--- config.mk ---
export PLATFORM = ihp-sg13g2
export DESIGN_NAME = perceptron_trainer
export DESIGN_NICKNAME = d
export VERILOG_FILES = /design/src/rtl/perceptron_trainer.sv
export SDC_FILE = /design/constraint.sdc
export NUM_CORES = 1
export LEC_CHECK = 0
export ABC_AREA = 1
export BUFFER_PORTS_ARGS = -buffer_cell sg13g2_buf_4
export CELL_PAD_IN_SITES_DETAIL_PLACEMENT = 0
export CELL_PAD_IN_SITES_GLOBAL_PLACEMENT = 2
export CORE_ASPECT_RATIO = 0.8
export CORE_MARGIN = 22
export CORE_UTILIZATION = 30
export CTS_CLUSTER_DIAMETER = 200
export DETAILED_ROUTE_END_ITERATION = 8
export GPL_ROUTABILITY_DRIVEN = 0
export PLACE_DENSITY = 0.7
export SYNTH_ARGS = -nofsm -noshare
export SYNTH_HDL_FRONTEND = slang
export SYNTH_SLANG_ARGS = --single-unit
export TNS_END_PERCENT = 50
--- constraint.sdc ---
create_clock -name clk -period 4 [get_ports clk]
set_input_delay 0.6 -clock clk [delete_from_list [all_inputs] [get_ports clk]]
set_output_delay 0.6 -clock clk [all_outputs]
set_load 0.1 [all_outputs]
--- src/rtl/perceptron_trainer.sv ---
// -----------------------------------------------------------------------------
// perceptron_trainer
//
// Online perceptron predictor with in-line training. Each accepted sample
// (in_valid=1) produces a registered prediction for its 8-bit history one
// cycle later. When a prediction is outstanding, the next accepted sample
// carries that prediction's actual outcome (workload). The outcome is scored
// against the stored prediction and, when allowed, used to train the weights.
//
// Parameters
//   W       signed weight/bias width (4..12)
//   THRESH  confidence margin: low-confidence sums (|y| <= THRESH) also train
//
// Ports
//   clk               rising-edge clock
//   reset             asynchronous, active-low clear of all state
//   in_valid          sample strobe for hist/workload
//   hist[7:0]         global history; bit i = outcome i+1 samples ago
//   workload          actual outcome of the previously issued prediction
//   train_en          1 allows weight/bias updates, 0 freezes them
//   predict           registered prediction (sum >= 0)
//   pred_valid        one-cycle pulse for a new prediction
//   upd               one-cycle pulse for a weight/bias update
//   mispredict_count  saturating count of wrong predictions
//   rd_idx[3:0]       0..7 select w0..w7, 8 selects bias, 9..15 read zero
//   rd_data[W-1:0]    combinational read of the selected weight
// -----------------------------------------------------------------------------
module perceptron_trainer #(
   parameter int W      = 8,
   parameter int THRESH = 4
) (
   input  logic                clk,
   input  logic                reset,
   input  logic                in_valid,
   input  logic [7:0]          hist,
   input  logic                workload,
   input  logic                train_en,
   output logic                predict,
   output logic                pred_valid,
   output logic                upd,
   output logic [15:0]         mispredict_count,
   input  logic [3:0]          rd_idx,
   output logic signed [W-1:0] rd_data
);

   // Sum width: nine terms of magnitude <= 2^(W-1)-1 fit in W+4 signed bits.
   localparam int YW = W + 4;

   // Symmetric saturation limits; the most negative code is never produced.
   localparam logic signed [W-1:0] W_MAX    = {1'b0, {(W-1){1'b1}}};
   localparam logic signed [W-1:0] W_MIN    = {1'b1, {(W-2){1'b0}}, 1'b1};
   localparam logic signed [W-1:0] ONE      = W'(1);
   localparam logic [YW-1:0]       THRESH_V = YW'(THRESH);

   typedef enum logic {
      ST_EMPTY = 1'b0,
      ST_PEND  = 1'b1
   } state_t;

   // Index 8 of the weight arrays is the bias.
   state_t                 state_q;
   logic signed [W-1:0]    w_q [0:8];
   logic signed [W-1:0]    w_d [0:8];
   logic [7:0]             hist_q;
   logic signed [YW-1:0]   y_q;
   logic signed [YW-1:0]   y_d;
   logic                   predict_q;
   logic                   pred_valid_q;
   logic                   upd_q;
   logic [15:0]            cnt_q;

   logic signed [YW-1:0]   w_ext [0:8];
   logic signed [YW-1:0]   term  [0:7];
   logic [YW-1:0]          y_abs;
   logic                   accept_pend;
   logic                   mispredict;
   logic                   y_small;
   logic                   do_train;
   logic [8:0]             agree;

   // ---------------------------------------------------------------------
   // Scoring of the outstanding prediction
   // ---------------------------------------------------------------------
   assign accept_pend = in_valid & (state_q == ST_PEND);
   assign mispredict  = accept_pend & (predict_q != workload);

   // y_q never reaches the most negative YW-bit code, so negation is safe.
   assign y_abs    = y_q[YW-1] ? -y_q : y_q;
   assign y_small  = (y_abs <= THRESH_V);
   assign do_train = accept_pend & train_en & (mispredict | y_small);

   // A weight moves toward agreement between its history bit and the outcome;
   // the bias moves toward the outcome itself.
   assign agree = {workload, ~(hist_q ^ {8{workload}})};

   // ---------------------------------------------------------------------
   // Per-weight update with symmetric saturation and sign extension
   // ---------------------------------------------------------------------
   generate
      for (genvar gi = 0; gi < 9; gi++) begin : g_weight
         assign w_d[gi] = !do_train ? w_q[gi] :
                          agree[gi] ? ((w_q[gi] == W_MAX) ? W_MAX : w_q[gi] + ONE) :
                                      ((w_q[gi] == W_MIN) ? W_MIN : w_q[gi] - ONE);
         assign w_ext[gi] = {{4{w_q[gi][W-1]}}, w_q[gi]};
      end
   endgenerate

   // ---------------------------------------------------------------------
   // New sum from the incoming history, using pre-update weights
   // ---------------------------------------------------------------------
   generate
      for (genvar gi = 0; gi < 8; gi++) begin : g_term
         assign term[gi] = hist[gi] ? w_ext[gi] : -w_ext[gi];
      end
   endgenerate

   always_comb begin
      y_d = w_ext[8];
      for (int i = 0; i < 8; i++) begin
         y_d = y_d + term[i];
      end
   end

   // ---------------------------------------------------------------------
   // State: FSM, prediction, scoring counter and weights
   // ---------------------------------------------------------------------
   always_ff @(posedge clk or negedge reset) begin
      if (!reset) begin
         state_q      <= ST_EMPTY;
         hist_q       <= '0;
         y_q          <= '0;
         predict_q    <= 1'b0;
         pred_valid_q <= 1'b0;
         upd_q        <= 1'b0;
         cnt_q        <= '0;
         for (int i = 0; i < 9; i++) begin
            w_q[i] <= '0;
         end
      end else begin
         pred_valid_q <= in_valid;
         upd_q        <= do_train;

         if (in_valid) begin
            // Both states move to PEND on an accepted sample; EMPTY simply
            // skipped the scoring above because accept_pend was low.
            case (state_q)
               ST_EMPTY: state_q <= ST_PEND;
               ST_PEND:  state_q <= ST_PEND;
               default:  state_q <= ST_EMPTY;
            endcase
            hist_q    <= hist;
            y_q       <= y_d;
            predict_q <= ~y_d[YW-1];
         end

         if (mispredict && (cnt_q != 16'hFFFF)) begin
            cnt_q <= cnt_q + 16'd1;
         end

         for (int i = 0; i < 9; i++) begin
            w_q[i] <= w_d[i];
         end
      end
   end

   // ---------------------------------------------------------------------
   // Outputs
   // ---------------------------------------------------------------------
   assign predict          = predict_q;
   assign pred_valid       = pred_valid_q;
   assign upd              = upd_q;
   assign mispredict_count = cnt_q;

   always_comb begin
      rd_data = '0;
      if (rd_idx <= 4'd8) begin
         rd_data = w_q[rd_idx];
      end
   end

endmodule

==> results of run 1 <==
==> layout make-up <==
class                      count  area, um^2
fill                        4687       45800
multi-input combinational   1265       12100
sequential                   112        5490
inverter                     240        1330
timing repair buffer         120        1180
clock buffer                  17         771
==> flip-flops by register name, indices dropped and copies added (netlist names) <==
name / flops
pred_valid: 1
mispredict_count: 16
hist_q: 8
y_q: 12
state_q: 1
w_ext: 72
predict: 1
upd: 1
==> metal layers <==
layer   vias up  global-route usage  part of all wire
Metal2     4959               0.153              0.48
Metal5        -                   0           0.00020
Metal3      112               0.132              0.51
Metal1     5664                   -                 -
Metal4        2                   0             0.015
==> cells by family after synthesis <==
| logic type | Yosys count | synth area share |
|---|---|---|
| buffers and inverters | 361 | 0.126 |
| XOR/XNOR | 175 | 0.126 |
| AO/OA/AOI/OAI | 359 | 0.169 |
| flip-flops | 112 | 0.273 |
| AND/OR/NAND/NOR | 731 | 0.306 |
==> cell usage in the layout (no fill, tap or decap), types with 12 or more instances in the layout <==
master    Yosys  routed
a21oi_1     137     137
a22oi_1      24      24
and2_1       12      12
buf_1        73      76
buf_16        1      17
buf_4        21      43
dfrbpq_1    112     112
inv_1       229     229
nand2_1     247     247
nand2_2      44      44
nand2b_1     33      33
nand3_1     137     137
nand4_1      13      13
nor2_1      142     142
nor2_2       18      18
nor2b_1      21      21
nor3_1       35      35
o21ai_1     177     177
xnor2_1     152     152
xor2_1       23      23
==> tightest hold or removal path, cell delays in order, from the launching register on <==
cell and delay (ns):
dfrbpq_1 0.17, inv_1 0.04, nand2_1 0.05
==> worst min-delay path by stage <==
stage / startpoint / end / slack [ns] / depth (start not counted)
floorplan: state_q / state_q / 0.27 / 2
global placement: state_q / state_q / 0.29 / 2
detailed placement: state_q / state_q / 0.29 / 2
CTS: state_q / state_q / 0.30 / 2
global route: mispredict_count[9] / mispredict_count[9] / 0.31 / 1
finish: state_q / state_q / 0.30 / 2
==> metrics by stage <==
step                hold WS (ns)   util
floorplan                  0.275      -
global placement           0.287  0.301
detailed placement         0.289  0.301
CTS                        0.298  0.313
global route               0.312  0.313
finish                     0.296  0.313
==> results.txt, run 1 <==
Tcrit/Tclk final = 0.839
Rel. slew slack = 0.792
CP Capture Type = flop
Critical Path Sink = y_q[11]
Clk Latency, worst-skew pair = 0.23 ns
Final nets = 1773
Die Area = 91800 um^2
Crit Path Max Fanout = 4
Inserted Diodes = 0
DRC Markers = 0
logic depth of the worst path, buffers included = 25
outcome = complete, but fails checks
Reg2Reg Setup Slack = 0.65 ns
hold_buf cts = 0
port bufs = 43
Min Clock Period, post-route = 3.35 ns
setup ws final = 0.645 ns
Least-Margin Pin Slew = 0.522 ns
DPL Wire Length = 41400 um
Startpoint Class = flop
DR WL/cell = 28.0 um
Die Ht = 276 um
largest net degree at the start of global routing = 17
sequential share of the synthesized area = 0.273
Tap Cells = 0
Max Fclk = 0.298 GHz
pre-CTS setup slack = 0.532 ns
syn_area_per_cell = 11.6 um^2
Non-Filler Instances = 1754
beginning of the critical path = w_ext[51]
most frequent CP cell = nand2_2
Post-synth top flop = dfrbpq_1
max-slew violations = 0
Gates resized, CTS repair = 0
Yosys cell types = 37
CP bufs+invs = 2
delay of the slowest critical-path stage = 0.32 ns
Final Hold Fails = 0
worst reg-to-reg path cell count = 25
YS warnings = 1
share of layout cells above drive strength 1 = 0.0861
Max Cap Violations = 0
synthesized flop and latch total = 112
synthesized area = 20100 um^2
RSZ-0062 raised after global routing = no
Metal2 wire length = 23600 um
slowest CP cell = nand3_1
Worst-path clk slew = 0.03 ns
final WL = 49200 um
first-pass GRT wire length = 74500 um
drt first pass iters = 4
H-Tree Depth = 4
violated checks = fanout limit
GRT Total Usage = 0.0708
total CTS buffers = 17
RR Endpoint = y_q[11]
setup bufs post-CTS = 0
Mapped Cells = 1738
post-route setup TNS = 0 ns
top cell type's share of synthesized area = 0.273
FP Rows = 61
most common cell in the synthesized netlist = nand2_1
ranking of synthesized cells by area = dfrbpq_1, xnor2_1, nand2_1, o21ai_1, inv_1
# clock sinks = 112
area post-placement = 20100 um^2
class of the worst hold path = flop to flop
CTS tree = done
number of global-route vias before repair = 10900
R2R Path Start = w_ext[51]
average via count per standard cell = 6.12
wire length on Metal4 = 754 um
WP data arrival = 3.47 ns
area growth from synthesis to layout = 3.75%
Final Skew = 0.00546 ns
initial core utilization = 0.302
Post-synth top cells = nand2_1, inv_1, o21ai_1
Clock Tree Root = buf_16
Cells after DPL = 1737
max-fanout violation count = 1
initial antenna violation count = 0
Design Area, Final = 20900 um^2
CP required = 4.11 ns
Final Setup Violations = 0
Metal3 routed WL = 24900 um
net count after synthesis = 1755
worst setup path category = flop to flop
Max clock buf depth = 2
total grt overflow = 0
Die W = 333 um
initial drt markers = 467
I/O pins = 44
post-route ant nets = 0
post-synth top area cell = dfrbpq_1
vias post-DR = 10700
Core Area = 66600 um^2
Top delay family on crit path = simple AND/OR/NAND/NOR gates
Power of run 1 is left out: the tool's default activity adds up to more than one toggle a clock period on the data nets, which glitch-free logic cannot reach.
==> run 2, diff against run 1 <==
- clock period: 4 -> 3.4 ns (I/O delays scaled with it)
==> run 2 against run 1 <==
The run still ends with fanout limit unresolved. Non-clock buffer count increased by 29. Count of clock-buffer cells in the layout did not move. Global-route usage about the same. Sequential cell count did not move. Maximum frequency rose by 8.1%. Worst hold slack about the same. Critical path type unchanged. Via count grew 0.38%. Die area unchanged. Final cell count up 1.7%. Wire length fell by 0.97%.
==> results.txt, run 2 (synthesis gave the netlist of run 1 again) <==
outcome = complete, but fails checks
violated checks = fanout limit
worst setup path category = flop to flop
WP data arrival = 3.21 ns
Final Setup Violations = 0
CP Capture Type = flop
Clock Tree Root = buf_16
Clk Latency, worst-skew pair = 0.23 ns
area growth from synthesis to layout = 4.91%
total CTS buffers = 17
max-slew violations = 0
I/O pins = 44
Hold Crit Start = mispredict_count[0]
post-route ant nets = 0
global routing's busiest layer = Metal2
Final Skew = 0.00888 ns
Min Clock Period, post-route = 3.10 ns
GRT Total Usage = 0.0704
final WL = 48700 um
DPL Wire Length = 40600 um
beginning of the critical path = w_ext[48]
FP Rows = 61
initial drt markers = 408
# clock sinks = 112
Least-Margin Pin Slew = 0.482 ns
number of global-route vias before repair = 10800
Max clock buf depth = 2
CTS tree = done
port bufs = 43
Worst-path clk slew = 0.03 ns
Max Cap Violations = 0
Rel. slew slack = 0.808
Filler cells = 4628
total grt overflow = 0
post-route setup TNS = 0 ns
Core Area = 66600 um^2
GR Util Metal2 = 0.155
first-pass GRT wire length = 73900 um
H-Tree Depth = 4
DRC Markers = 0
Final nets = 1802
Metal3 usage = 0.129
commonest non-fill, non-tap cells in the layout = nand2_1, inv_1, o21ai_1
class of the worst hold path = flop to flop
max FFs per register = 72
CP required = 3.51 ns
drt first pass iters = 4
DR WL/cell = 27.3 um
average via count per standard cell = 6.04
Tcrit/Tclk final = 0.913
R2R Path Start = w_ext[48]
initial core utilization = 0.302
commonest non-fill, non-tap cell in the layout = nand2_1
initial antenna violation count = 0
Die Area = 91800 um^2
vias post-DR = 10800
Die Ht = 276 um
Final Hold Fails = 0
share of layout cells above drive strength 1 = 0.0903
Inserted Diodes = 0
minimum hold slack = 0.296 ns
Die W = 333 um
max-fanout violation count = 1
largest net degree at the start of global routing = 17
Tap Cells = 0
Metal4 Resource Use GR = 0
Max Fclk = 0.322 GHz
Startpoint Class = flop
Crit Path Max Fanout = 5
hold_buf cts = 0
[run 2: cell types whose count changed in the layout (fill, tap and decap cells not counted)]
cell / before / now
buf_2: 1 / 10
buf_4: 43 / 44
buf_1: 76 / 95
[run 2: worst paths after layout]
path | cells after the start | slack (ns) | endpoint
max | 27 | 0.30 | y_q[11]
min | 1 | 0.30 | mispredict_count[0]
max reg2reg | 27 | 0.30 | y_q[11]
min reg2reg | 1 | 0.30 | mispredict_count[0]
max in group asynchronous | 4 | 2.02 | w_ext[1]
min in group asynchronous | 1 | 0.54 | w_ext[62]
[run 2: metrics by stage]
stage	cells	cell area, um^2	setup slack, ns	utilization
floorplan	1738	20100	0.528	-
global placement	1747	20200	0.131	0.302
detailed placement	1747	20200	0.106	0.302
CTS	1764	20900	0.0890	0.314
global route	1783	21100	-0.0216	0.316
finish	1783	21100	0.297	0.316
[run 2: repair_timing]
| item | in CTS | in global routing |
|---|---|---|
| gates resized for setup | 0 | 0 |
| setup endpoints to repair | 0 | 4 |
| setup buffers | 0 | 19 |
[run 2: area by class of cell]
cell class              instances  area (um^2)  area share
clock buffers                  17          771      0.0366
inverters                     240         1330      0.0631
multi-input cells            1265        12100       0.573
flip-flops and latches        112         5490       0.260
repair buffers                149         1420      0.0673
[run 2: worst max-delay path, stage by stage (launching register included)]
cell and delay, ns:
dfrbpq_1 0.22, nor2_2 0.10, nand3_1 0.12, buf_4 0.11, inv_4 0.02, nand3_1 0.10, nand2b_2 0.15, xnor2_1 0.12
o21ai_1 0.15, xor2_1 0.17, xor2_1 0.13, buf_2 0.12, xnor2_1 0.17, xor2_1 0.18, nand2_2 0.09, and2_2 0.11
xor2_1 0.11, xnor2_1 0.12, o21ai_1 0.08, nor2b_2 0.16, nand2_2 0.06, nand2_2 0.04, nand2_2 0.05, nand2_2 0.05
nand2_2 0.07, nand3_1 0.05, nand3_1 0.10, nand2_2 0.04
[run 2: layer usage]
layer	wire (um)	part of all wire
Metal2	23500	0.48
Metal5	0	0
Metal3	24400	0.50
Metal4	838	0.017
Power of run 2 is left out for the same reason.
==> run 3, diff against run 2 <==
- CORE_ASPECT_RATIO: 0.8 -> 1.2
==> run 3 against run 2 <==
The flow still finishes with violations (fanout limit). Setup slack better by 0.023 ns. First-iteration DRC count up 40%. Register-to-register slack better by 0.02 ns. Critical path depth is 1 higher. Worst hold slack worse by 0.0041 ns. Count of clock-buffer cells in the layout unchanged. Maximum frequency is 0.75% higher. Final cell count up 0.11%. Non-clock buffer count rose by 2. Global-route usage rose by 0.26 points.
==> results.txt, run 3 (synthesis gave the netlist of run 1 again) <==
delay of the slowest critical-path stage = 0.23 ns
post-route ant nets = 0
commonest non-fill, non-tap cells in the layout = nand2_1, inv_1, o21ai_1
slowest CP cell = dfrbpq_1
worst setup path category = flop to flop
Filler cells = 4626
Die W = 280 um
DRC Markers = 0
Tcrit/Tclk final = 0.906
FF+latch area = 5490 um^2
Clk Latency, worst-skew pair = 0.23 ns
initial drt markers = 570
Min Clock Period, post-route = 3.08 ns
beginning of the critical path = w_ext[48]
Clock Tree Root = buf_16
DPL Wire Length = 41900 um
drt first pass iters = 4
port bufs = 43
CP required = 3.51 ns
Max clock buf depth = 2
Rel. slew slack = 0.841
initial antenna violation count = 0
max-fanout violation count = 1
Least-Margin Pin Slew = 0.398 ns
largest net degree at the start of global routing = 17
Design Area, Final = 21100 um^2
max-slew violations = 0
share of layout cells above drive strength 1 = 0.0941
Core Area = 66100 um^2
average via count per standard cell = 6.09
Crit Path Max Fanout = 5
Worst-path clk slew = 0.03 ns
Die Area = 91800 um^2
commonest non-fill, non-tap cell in the layout = nand2_1
Hold Crit Depth = 1
most frequent CP cell = nand2_2
first-pass GRT wire length = 75600 um
post-route setup TNS = 0 ns
outcome = complete, but fails checks
Max Cap Violations = 0
logic depth of the worst path, buffers included = 28
worst reg-to-reg path cell count = 28
WP data arrival = 3.19 ns
Final nets = 1804
Final Hold Fails = 0
# clock sinks = 112
Top delay family on crit path = simple AND/OR/NAND/NOR gates
Tap Cells = 0
CP Capture Type = flop
I/O pins = 44
Inserted Diodes = 0
class of the worst hold path = flop to flop
CTS tree = done
number of global-route vias before repair = 10800
Startpoint Class = flop
GRT Total Usage = 0.0730
R2R Path Start = w_ext[48]
total grt overflow = 0
H-Tree Depth = 4
Final Setup Violations = 0
Max Fclk = 0.325 GHz
max FFs per register = 72
area growth from synthesis to layout = 5.15%
Multi-input gate area = 12100 um^2
vias post-DR = 10900
final WL = 50400 um
DR WL/cell = 28.2 um
Non-Filler Instances = 1785
total CTS buffers = 17
area post-placement = 20200 um^2
Die Ht = 328 um
Cells after DPL = 1747
Final Skew = 0.0145 ns
Hold Crit Start = mispredict_count[7]
Layout Utilization = 0.320
violated checks = fanout limit
initial core utilization = 0.304
FP Rows = 74
CP bufs+invs = 3
-- run 3: cell count changes in the layout (fill, tap and decap cells not counted), sizes merged --
cell  previous run  this run
buf            166       168
-- run 3: worst paths after layout --
path                                  endpoint  slack (ns)
setup / recovery                       predict        0.32
hold / removal             mispredict_count[7]        0.29
setup reg to reg                       predict        0.32
hold reg to reg            mispredict_count[7]        0.29
max in group asynchronous  mispredict_count[1]        2.16
min in group asynchronous            w_ext[96]        0.62
-- run 3: area by class of cell --
type                            instances  area share
Multi-Input combinational cell       1265       0.572
Sequential cell                       112       0.260
Timing Repair Buffer                  151      0.0685
Inverter                              240      0.0631
Clock buffer                           17      0.0365
-- run 3: through the flow --
step                      hold slack, ns  setup slack (ns)
after global placement             0.286             0.135
after CTS                          0.296             0.109
after global routing               0.313          -0.00321
after detailed placement           0.288             0.102
after floorplan                    0.275             0.528
final                              0.292             0.320
-- run 3: timing repair --
action,4_1_cts,5_1_grt
setup endpoints to repair,0,4
hold buffers,0,0
gates resized for setup,0,7
setup buffers,0,21
-- run 3: worst reg2reg max path, delay by kind of cell (launching register included) --
| family | cells | stage delay (ns) |
|---|---|---|
| xor+xnor | 7 | 1.03 |
| buf+inv | 3 | 0.24 |
| simple gates | 17 | 1.27 |
| compound gates | 1 | 0.18 |
| flops | 1 | 0.23 |
-- run 3: per-layer routing --
layer,track usage,vias up,wire length (um)
Metal3,0.109,184,20700
Metal4,0.00186,3,1710
Metal2,0.189,4965,28000
Metal1,-,5718,-
Metal5,0,-,43
Power of run 3 is left out for the same reason.
